==> src/rtl/tone_gen_pkg.sv <==
// Shared types and constants for the tone generator and the button-to-note mapper.
package tone_gen_pkg;

    typedef enum logic [1:0] {
        IDLE,
        PLAY,
        HOLD
    } state_t;

    localparam int unsigned DEF_FREQ_W = 29;
    localparam int unsigned MIN_HALF   = 2;

    // Half-period words in CLK cycles at 100 MHz
    localparam int unsigned NOTE_C = 191112;
    localparam int unsigned NOTE_D = 170262;
    localparam int unsigned NOTE_E = 151686;
    localparam int unsigned NOTE_G = 127551;

endpackage

==> src/rtl/tone_divider.sv <==
// Half-period divider: counts CLK cycles and flags the last cycle of each half-period.
module tone_divider
    import tone_gen_pkg::*;
#(
    parameter int unsigned FREQ_W = DEF_FREQ_W
) (
    input  logic              CLK,
    input  logic              RST_N,
    input  logic              clear,
    input  logic              load,
    input  logic [FREQ_W-1:0] load_val,
    output logic              boundary
);

    logic [FREQ_W-1:0] cnt;
    logic [FREQ_W-1:0] period;

    assign boundary = (period != '0) && (cnt == period - 1'b1);

    always_ff @(posedge CLK) begin
        if (!RST_N) begin
            cnt    <= '0;
            period <= '0;
        end else if (clear) begin
            cnt    <= '0;
            period <= '0;
        end else if (load) begin
            cnt    <= '0;
            period <= load_val;
        end else if (boundary) begin
            cnt    <= '0;
        end else if (period != '0) begin
            cnt    <= cnt + 1'b1;
        end
    end

endmodule

==> src/rtl/tone_generator.sv <==
// Square-wave speaker driver with glitch-free pitch changes and a note-start counter.
// Optional release tail enabled by defining TONE_GEN_HOLD_EN.
module tone_generator
    import tone_gen_pkg::*;
#(
    parameter int unsigned FREQ_W      = DEF_FREQ_W,
    parameter int unsigned HOLD_CYCLES = 5_000_000,
    parameter int unsigned NOTE_W      = 16
) (
    input  logic              CLK,
    input  logic              RST_N,
    input  logic [FREQ_W-1:0] FREQUENCY,
    output logic              AUDIO,
    output logic              AUD_SD,
    output logic              PLAYING,
    output logic [NOTE_W-1:0] NOTES
);

    state_t            state, state_n;
    logic [FREQ_W-1:0] freq_q;
    logic              audio_q, audio_n;
    logic [NOTE_W-1:0] notes_q;
    logic              div_clear, div_load, note_inc, boundary;

    always_ff @(posedge CLK) begin
        if (!RST_N) begin
            freq_q <= '0;
        end else if (FREQUENCY == FREQ_W'(1)) begin
            freq_q <= FREQ_W'(MIN_HALF);
        end else begin
            freq_q <= FREQUENCY;
        end
    end

    tone_divider #(
        .FREQ_W (FREQ_W)
    ) u_div (
        .CLK      (CLK),
        .RST_N    (RST_N),
        .clear    (div_clear),
        .load     (div_load),
        .load_val (freq_q),
        .boundary (boundary)
    );

`ifdef TONE_GEN_HOLD_EN
    localparam int unsigned HOLD_W = (HOLD_CYCLES > 1) ? $clog2(HOLD_CYCLES + 1) : 1;
    logic [HOLD_W-1:0] hold_cnt;
    logic              hold_done;

    assign hold_done = (hold_cnt == HOLD_W'(HOLD_CYCLES));

    always_ff @(posedge CLK) begin
        if (!RST_N || state != HOLD) begin
            hold_cnt <= '0;
        end else if (!hold_done) begin
            hold_cnt <= hold_cnt + 1'b1;
        end
    end
`endif

    always_comb begin
        state_n   = state;
        audio_n   = audio_q;
        div_clear = 1'b0;
        div_load  = 1'b0;
        note_inc  = 1'b0;
        case (state)
            IDLE: begin
                audio_n   = 1'b0;
                div_clear = 1'b1;
                if (freq_q != '0) begin
                    state_n   = PLAY;
                    audio_n   = 1'b1;
                    div_clear = 1'b0;
                    div_load  = 1'b1;
                    note_inc  = 1'b1;
                end
            end
            PLAY: begin
                if (boundary) begin
                    if (freq_q != '0) begin
                        audio_n  = ~audio_q;
                        div_load = 1'b1;
                    end else begin
`ifdef TONE_GEN_HOLD_EN
                        // Divider keeps the last period; it self-restarts at the boundary
                        state_n = HOLD;
                        audio_n = ~audio_q;
`else
                        state_n   = IDLE;
                        audio_n   = 1'b0;
                        div_clear = 1'b1;
`endif
                    end
                end
            end
            HOLD: begin
`ifdef TONE_GEN_HOLD_EN
                if (boundary) begin
                    if (freq_q != '0) begin
                        state_n  = PLAY;
                        audio_n  = ~audio_q;
                        div_load = 1'b1;
                    end else if (hold_done) begin
                        state_n   = IDLE;
                        audio_n   = 1'b0;
                        div_clear = 1'b1;
                    end else begin
                        audio_n = ~audio_q;
                    end
                end
`else
                state_n   = IDLE;
                audio_n   = 1'b0;
                div_clear = 1'b1;
`endif
            end
            default: begin
                state_n   = IDLE;
                audio_n   = 1'b0;
                div_clear = 1'b1;
            end
        endcase
    end

    always_ff @(posedge CLK) begin
        if (!RST_N) begin
            state   <= IDLE;
            audio_q <= 1'b0;
            notes_q <= '0;
        end else begin
            state   <= state_n;
            audio_q <= audio_n;
            if (note_inc && notes_q != '1) begin
                notes_q <= notes_q + 1'b1;
            end
        end
    end

    assign AUDIO   = audio_q;
    assign AUD_SD  = (state != IDLE);
    assign PLAYING = (state == PLAY);
    assign NOTES   = notes_q;

endmodule

==> config.mk <==
export PLATFORM = asap7
export DESIGN_NAME = tone_generator
export DESIGN_NICKNAME = d
export VERILOG_FILES = /design/src/rtl/tone_gen_pkg.sv /design/src/rtl/tone_divider.sv /design/src/rtl/tone_generator.sv
export SDC_FILE = /design/constraint.sdc
export NUM_CORES = 1
export LEC_CHECK = 0
export BUFFER_PORTS_ARGS = -buffer_cell BUFx2_ASAP7_75t_R
export CAP_MARGIN = 20
export CORE_ASPECT_RATIO = 1.4
export CORE_MARGIN = 0.75
export CORE_UTILIZATION = 50
export CORNER = TC
export DETAILED_ROUTE_END_ITERATION = 6
export PLACE_DENSITY = 0.81
export SETUP_SLACK_MARGIN = 20.0
export SKIP_CTS_REPAIR_TIMING = 1
export SYNTH_ARGS = -nofsm -noshare
export SYNTH_HDL_FRONTEND = slang
export SYNTH_HIERARCHICAL = 1
export SYNTH_MINIMUM_KEEP_SIZE = 0
export SYNTH_SLANG_ARGS = --single-unit
export TNS_END_PERCENT = 50
==> constraint.sdc <==
# times in ps, capacitances in fF
create_clock -name CLK -period 720 [get_ports CLK]
set_input_delay 108 -clock CLK [delete_from_list [all_inputs] [get_ports CLK]]
set_output_delay 108 -clock CLK [all_outputs]
set_load 0.5 [all_outputs]
# Word-level counts from Yosys, hierarchy flattened
# Cells that the tools add are included.
op_classes:
  n_reduce_logical: 10
  eq_ne: 7
  n_bitwise: 2
  n_mux: 15
  n_addsub: 3
ops:
  columns: ["op", "n"]
  rows:
  - ["29-bit nonzero test", 2]
  - ["29-bit by 1-bit adder with 29-bit output, second input constant", 1]
  - ["29-bit by 1-bit equality test with 1-bit output, second input constant", 1]
  - ["29-bit equality test", 1]
  - ["29-bit by 1-bit subtractor with 29-bit output, second input constant", 1]
  - ["16-bit by 1-bit adder with 16-bit output, second input constant", 1]
  - ["16-bit inequality test, second input constant", 1]
  - ["2-bit two-way mux", 4]
  - ["1-bit two-way mux", 7]
  - ["1-bit one-hot mux with 2 select lines", 3]
  - ["2-bit inequality test, second input constant", 2]
  - ["2-bit one-hot mux with 2 select lines", 1]
  - ["2-bit OR reduction", 2]
  - ["4-bit OR reduction", 1]
  - ["3-bit AND reduction", 1]
  - ["2-bit by 1-bit equality test with 1-bit output, second input constant", 1]
  - ["1-bit logical AND", 2]
  - ["2-bit zero test", 1]
  - ["2-bit by 1-bit inequality test with 1-bit output, second input constant", 1]
  - ["1-bit NOT", 2]
  - ["2-bit nonzero test", 1]
word_totals:
  input_bits: 31
  out_inout_bits: 19
  wordCells: 44
  register_bits: 106

# Depth between registers and ports, before layout
# Gate-level depths: netlist of the first run.
logic_depth:
  word_depth: 6
  ltp_mapped: 17
  depth_no_buf: 13

# Hierarchy
# The synthesis of the first run kept the hierarchy.
by_module_without_submodules:
  columns: ["mod", "seq_area_each_um2", "area_each_um2", "n_inst", "cells_per_inst"]
  rows:
  - ["tone_divider", 16.913, 49.164, 1, 349]
  - ["tone_generator", 13.705, 29.991, 1, 222]

# Least setup slack after synthesis of the first run
# Ideal clock, no wire load.
synth_path:
  kind: "reg-to-reg"
  start: "register u_div.period[1]"
  end: "register u_div.period[18]"
  required_ps: 713.2
  period_less_slack_ps: 574.6
  path_stages_with_launch: 17
  path_slack_ps: 145.4
  t_arrival_ps: 567.9
  setup_ps: 6.8
  path_buffers: 4
  path_cell_list: "DFFHQNx1 AND4x1 BUFx3 AND5x2 AND2x2 AND4x1 XNOR2x2 OR5x1 OR5x2 BUFx6f INVx1 OA21x2 INVx1 AND2x2 BUFx2 BUFx2 OA211x2"
synth_via:
  elab_chain_cells: 6
  elab_cells_between_ends: 9
  classes_between: "1 x add/sub; 1 x eq/ne; 4 x mux; 3 x reduce/logical"
synth_rtl:
  columns: ["element", "line_no", "text"]
  rows:
  - ["start: declaration", "tone_divider.sv:16", "logic [FREQ_W-1:0] period;"]
  - ["start signal: assignment", "tone_divider.sv:29", "period <= load_val;"]
  - ["29-bit by 1-bit subtractor with 29-bit output", "tone_divider.sv:18", "assign boundary = (period != '0) && (cnt == period - 1'b1);"]
  - ["29-bit equality test", "tone_divider.sv:18", null]
  - ["1-bit logical AND *", "tone_divider.sv:18", null]
  - ["net boundary", "tone_generator.sv:23", "logic div_clear, div_load, note_inc, boundary;"]
  - ["1-bit two-way mux *", "tone_generator.sv:81", "if (boundary) begin"]
  - ["1-bit one-hot mux with 2 select lines *", "tone_generator.sv:68", "case (state)"]
  - ["net div_clear", "tone_generator.sv:23", null]
  - ["2-bit OR reduction (no line) *", null, null]
# The timed path passes the listed nets; every way through them passes the cells marked *.
# A chain may end at the register's enable or synchronous reset.

# Worst setup path in the final report of the first run
layout_path:
  start: "register u_div.period[1]"
  end: "register u_div.period[22]"
layout_via:
  elab_cells_between_ends: 9
  classes_between: "1 x add/sub; 1 x eq/ne; 4 x mux; 3 x reduce/logical"
layout_rtl:
  columns: ["element", "line_no"]
  rows:
  - ["29-bit by 1-bit subtractor with 29-bit output", "tone_divider.sv:18"]
  - ["29-bit equality test", "tone_divider.sv:18"]
  - ["1-bit logical AND *", "tone_divider.sv:18"]
  - ["net boundary", "tone_generator.sv:23"]
  - ["1-bit two-way mux *", "tone_generator.sv:81"]
  - ["1-bit one-hot mux with 2 select lines *", "tone_generator.sv:68"]
  - ["net div_load", "tone_generator.sv:23"]
# Marks and branches as above.

==> results.md, run 1 <==
* Setup TNS at 0 ps
* Share of Yosys cell area claimed by the top area cell type at 38.7%
* Static leakage power at 75.0 nW
* Clk Latency, worst-skew pair at 70 ps
* DR vias/cell at 6.92
* Critical path required time at 775 ps
* Worst path top cell family by delay: simple AND/OR/NAND/NOR gates
* Asr flop ratio synth at 0%
* Yosys warnings at 33
* CP cell instances: AND4x1 -> AND5x2 -> AND2x2 -> AND4x1 -> XNOR2x2 -> OR5x1 -> OR5x2 -> INVx1 -> INVx1 -> AOI21x1 -> INVx2 -> BUFx3 -> NAND2x1 -> OA211x2
* Clock tree root buffer cell: BUFx4
* Fin crit period at 627 ps
* HPWL Detailed at 987 um
* Vias in the first global route at 4831
* Headroom to the max-slew limit at 37.2%
* Post-synthesis cell area at 79.2 sq um
* Die Width at 12.1 um
* First-pass GRT wire length at 2110 um
* Routed WL at 1270 um
* Design area at 85.9 sq um
* # DRC at 0
* Initial Utilization at 51.3%
* Buf+Inv Stages, Crit Path at 4
* Worst Min Path Start: FREQUENCY[17]
* Detailed Route Iter0 Violations at 156
* Port Buffers at 49
* Max Fclk at 1590 MHz
* Area growth, synth to finish at 8.55%
* Post-synthesis sequential area ratio at 38.7%
* Power density cells at 3860 nW/um^2
* Row count at 54
* Die area at 199 sq um
* CTS sink count at 105
* Status: completed
* Worst slew pin tran at 201 ps
* Routed Antenna Nets at 0
* Synth Area per Inst at 0.139 sq um
* GRT Util Overall at 7.87%
* Synth area leaders: DFFHQNx1, XNOR2x2, OA211x2, NAND2x1, AND2x4
* Setup crit start kind: flop
* CP endpoint kind: flop
* VDD IR max at 0.00122 V
* CTS Buf Count at 9
* H-tree depth at 3
* Worst r2r src: u_div/period[1]
* Crit. Startpoint: u_div/period[1]
* Hold Crit Class: in -> reg
* Setup-failing EPs final at 0
* Period utilization at 87.1%
* Post-Syn Instances at 571
* Worst Path Max Fanout at 57
* IO Count at 50
* Yosys top cell by area: DFFHQNx1
* Maxcap violations at 0
* Core ar. at 154 sq um
* Layout Utilization at 55.7%
* Total power at 0.332 mW
* Synth Register Bits at 105
* NumNets Final at 637
* Grt ovf at 0
* Crit Path Class: reg -> reg
* Detailed-route via count at 4979
* Count of different cell masters after synthesis at 36
* Die Ht at 16.4 um
* Wire per inst at 1.76 um
* Arrival time worst endpoint at 682 ps
* CP peak stage delay at 76 ps
* Layout cell share with drive strength beyond 1 at 42.7%
* Most frequent cells in the layout: DFFHQNx1, INVx1, BUFx2
* Placed inst area at 83.4 sq um
* Clk slew on worst S/H paths at 35 ps
* Slowest-stage cell, CP: DFFHQNx1
* 1st-pass router iterations at 4
* Largest net degree at the start of global routing at 58
* Commonest non-fill, non-tap cell in the layout: DFFHQNx1
* Most used DFF post-synth: DFFHQNx1
* Final Hold Viols at 0
* Placer Congestion at 0.622
* Clock Skew at 7.04 ps
* Max clock buf depth at 2
* CTS tree: done
* RSZ-0062 raised after global routing: no
* Syn_nets at 602
* Ant. Diodes at 0
* Slew Viols, Final at 0
-- layer usage --
layer / part of all wire (%) / routed length, um / GRT usage (%) / vias to the layer above
M6: 0 / 0 / 0 / 0
M3: 54 / 685 / 17.4 / 222
M2: 38 / 478 / 16.2 / 2677
M7: 0 / 0 / 0 / -
M4: 5.0 / 63 / 1.77 / 38
M5: 3.2 / 41 / 2.60 / 0
M1: - / - / - / 2042
-- final timing paths --
| kind | end | slack (ps) | depth (start not counted) |
|---|---|---|---|
| hold reg to reg | NOTES[9] | 58 | 1 |
| setup reg to reg | u_div/period[22] | 93 | 14 |
| hold / removal | freq_q[17] | 55 | 2 |
| setup / recovery | u_div/period[22] | 93 | 14 |
-- registers in the layout, indices dropped and copies added (netlist names) --
register / flops
u_div/cnt: 29
freq_q: 29
NOTES: 16
state: 1
AUDIO: 1
u_div/period: 29
-- cell families (layout without fill, tap and decap cells) --
logic type	count (synthesis)	after routing	share of synthesized area, %
buffers and inverters	90	130	6.82
AOI/OAI and AO/OA	97	97	13.9
xor gates and xnor gates	55	55	11.2
DFF	105	105	38.7
and+or+nand+nor	224	224	29.5
-- area by class of cell --
type,instances,area (sq um)
multi-input cells,376,43.1
repair buffers,51,3.75
clock inverters,7,1.57
clock buffers,9,0.919
inverters,63,2.77
fillers,719,68.4
flip-flops and latches,105,30.6
well taps,108,3.15
-- per-stage QoR --
step / std cells / hold WS [ps] / worst slack [ps]
6_report: 719 / 54.7 / 92.7
5_1_grt: 719 / 48.7 / 78.7
4_1_cts: 719 / 52.4 / 103
3_5_place_dp: 703 / 57.5 / 105
3_3_place_gp: 703 / 55.4 / 113
2_1_floorplan: 571 / 53.7 / 145
-- power by group --
group | internal, mW | leakage [nW] | switching (mW)
Combinational | 0.0270 | 49.2 | 0.0202
Sequential | 0.176 | 23.5 | 0.00730
Clock | 0.0318 | 2.37 | 0.0691
Total | 0.235 | 75.0 | 0.0965
-- synthesized netlist by cell type (all sizes together), types with 12 or more instances --
cell type,number
OAI21,25
OR2,14
OA211,41
OR5,12
INV,63
OR4,16
AND3,33
DFFHQN,105
XNOR2,46
AND2,39
OR3,21
NAND2,43
BUF,27
AO21,16
AND4,33
(Power assumes the default switching activity.)
==> run 2: changes to the inputs <==
--- a/config.mk
+++ b/config.mk
@@ -9,10 +9,10 @@
 export CAP_MARGIN = 20
 export CORE_ASPECT_RATIO = 1.4
 export CORE_MARGIN = 0.75
-export CORE_UTILIZATION = 50
+export CORE_UTILIZATION = 55
 export CORNER = TC
 export DETAILED_ROUTE_END_ITERATION = 6
-export PLACE_DENSITY = 0.81
+export PLACE_DENSITY = 0.87
 export SETUP_SLACK_MARGIN = 20.0
 export SKIP_CTS_REPAIR_TIMING = 1
 export SYNTH_ARGS = -nofsm -noshare
==> run 2 against run 1 <==
Global-route usage grew 0.80 points; clock-buffer cell count unchanged; sequential share of layout area shrank 0.26 points; die area down 8.1%; total power grew 1.2%; cell count is 0.56% lower; utilization rose by 5.4 points; wire length is 0.47% higher; clock skew decreased by 0.50 ps; critical endpoint is now u_div/period[21]; critical path depth is the same; critical path type unchanged; design area grew 0.75%.
==> results.md, run 2 (synthesis results as in run 1) <==
* RSZ-0062 raised after global routing: no
* Net Switching at 0.0997 mW (+3.3%)
* Top flop regs: freq_q (29), u_div/cnt (29), u_div/period (29)
* Largest net degree at the start of global routing at 47 (-19%)
* Area growth, synth to finish at 9.36%
* Clock Skew at 6.54 ps (-0.497 ps)
* Period utilization at 88.0% (+0.88 points)
* Routed Antenna Nets at 0 (unchanged)
* Layout Utilization at 61.1% (+5.4 points)
* 1st-pass router iterations at 4 (unchanged)
* Clk network pwr share at 31.2% (+0.8 points)
* M3 usage at 19.4% (+2.0 points)
* Final Hold Viols at 0 (unchanged)
* Fillers at 589 (-18%)
* M3 WL post-DR at 696 um (+1.6%)
* Die area at 183 sq um (-8.1%)
* CP cell instances: AND4x1 -> AND5x2 -> AND2x2 -> AND4x1 -> XNOR2x2 -> OR5x1 -> OR5x2 -> INVx1 -> INVx1 -> AOI21x1 -> INVx2 -> BUFx3 -> NAND2x1 -> OA211x2
* Port Buffers at 49 (unchanged)
* Register area at 30.6 sq um (unchanged)
* Worst Path Max Fanout at 46 (-19%)
* Power density cells at 3880 nW/um^2 (+0.46%)
* Status: completed
* Die Ht at 15.7 um (-4.2%)
* CTS Buf Count at 9 (unchanged)
* Internal at 0.236 mW (+0.35%)
* HPWL Detailed at 970 um (-1.7%)
* Static leakage power at 75.1 nW (about the same)
* Worst hold slack at 53.7 ps (-1.04 ps)
* Commonest non-fill, non-tap cell in the layout: DFFHQNx1
* Worst slew pin tran at 205 ps (+4.09 ps)
* Wire per inst at 1.78 um (+1.0%)
* Slew Viols, Final at 0 (unchanged)
* CP endpoint kind: flop
* Detailed Route Iter0 Violations at 137 (-12%)
* Die Width at 11.6 um (-4.1%)
* Max clock buf depth at 2 (unchanged)
* Layout cell share with drive strength beyond 1 at 42.7% (unchanged)
* Grt ovf at 0 (unchanged)
* Most frequent cells in the layout: DFFHQNx1, INVx1, BUFx2
* First-pass GRT wire length at 2110 um (+0.24%)
* Maxcap violations at 0 (unchanged)
* Initial Utilization at 55.8% (+4.5 points)
* IO Count at 50 (unchanged)
* M2 Usage GRT at 17.6% (+1.4 points)
* DR vias/cell at 6.97 (+0.68%)
* CP peak stage delay at 77 ps (about the same)
* Ant. Diodes at 0 (unchanged)
* Headroom to the max-slew limit at 35.9% (-1.3 points)
* DRT M2 WL at 470 um (-1.7%)
* Clk Latency, worst-skew pair at 69 ps (about the same)
* Crit. Startpoint: u_div/period[1]
* Placer Congestion at 0.635 (+2.1%)
* VDD IR max at 0.00120 V (-1.6%)
* Critical path required time at 777 ps (+2 ps)
* Row count at 52 (-3.7%)
* Crit Path Class: reg -> reg
* NumNets Final at 637 (unchanged)
* Clock tree root buffer cell: BUFx4
* Detailed-route via count at 4985 (+0.12%)
* Vias in the first global route at 4716 (-2.4%)
* Fin crit period at 634 ps (+6.31 ps)
* Multi-input logic area at 43.1 sq um (unchanged)
* Routed WL at 1280 um (+0.47%)
* CTS tree: done
* Switching share of total power at 29.7% (+0.60 points)
* GRT Util Overall at 8.67% (+0.80 points)
* Reg power frac at 54.7% (-0.7 points)
* H-tree depth at 3 (unchanged)
* Worst r2r src: u_div/period[1]
* GR Util M4 at 2.02% (+0.25 points)
* Slowest-stage cell, CP: DFFHQNx1
* Hold Crit Class: in -> reg
* CTS sink count at 105 (unchanged)
* Setup TNS at 0 ps (unchanged)
* Max Fclk at 1580 MHz (-1.0%)
* M4 Wirelength at 68 um (+7.9%)
* Clk slew on worst S/H paths at 37 ps (+2 ps)
* Setup crit start kind: flop
* Core ar. at 142 sq um (-8.1%)
* Worst Min Path Start: FREQUENCY[25]
* Setup-failing EPs final at 0 (unchanged)
* Comb power frac at 14.1% (about the same)
* # DRC at 0 (unchanged)
* Arrival time worst endpoint at 691 ps (+8 ps)
* Global routing's busiest layer: M3
[run 2: metrics by stage]
| stage | area [sq um] | worst slack, ps | instances | total power [mW] |
|---|---|---|---|---|
| global route | 86.6 | 69.2 | 715 | 0.344 |
| detailed placement | 83.3 | 96.3 | 699 | 0.238 |
| floorplan | 79.2 | 145 | 571 | 0.232 |
| global placement | 83.3 | 106 | 699 | 0.237 |
| finish | 86.6 | 86.4 | 715 | 0.336 |
| CTS | 86.6 | 93.0 | 715 | 0.336 |
[run 2: cell type report]
class	instances	area share, %
clock buffer	9	1.06
clock inverter	7	2.69
inverter	63	3.20
multi-input combinational	376	49.8
sequential	105	35.4
tap	104	3.50
timing repair buffer	51	4.33
[run 2: worst max-delay path, delay by kind of cell, from the launching register on]
kind	cells	cell delay, ps
flip-flops	1	77
AO/OA/AOI/OAI	2	45
XOR/XNOR	1	36
buffers and inverters	4	126
AND/OR/NAND/NOR	7	322
[run 2: path summary, 6_finish.rpt]
path	slack [ps]	depth (start not counted)	endpoint
max	86	14	u_div/period[21]
min	54	2	freq_q[25]
max reg2reg	86	14	u_div/period[21]
min reg2reg	55	1	NOTES[9]
[run 2: power by group through the flow]
| stage | registers [mW] | clock network [mW] | logic, mW |
|---|---|---|---|
| global route | 0.184 | 0.111 | 0.0491 |
| floorplan | 0.189 | 0 | 0.0426 |
| finish | 0.184 | 0.105 | 0.0472 |
| detailed placement | 0.191 | 0 | 0.0468 |
| CTS | 0.184 | 0.106 | 0.0471 |
| global placement | 0.191 | 0 | 0.0461 |
[run 2: metal layers]
layer / share of wire [%] / vias to the layer above
M1: - / 2041
M2: 37 / 2690
M3: 55 / 220
M4: 5.3 / 34
M5: 3.1 / 0
M6: 0 / 0
M7: 0 / -
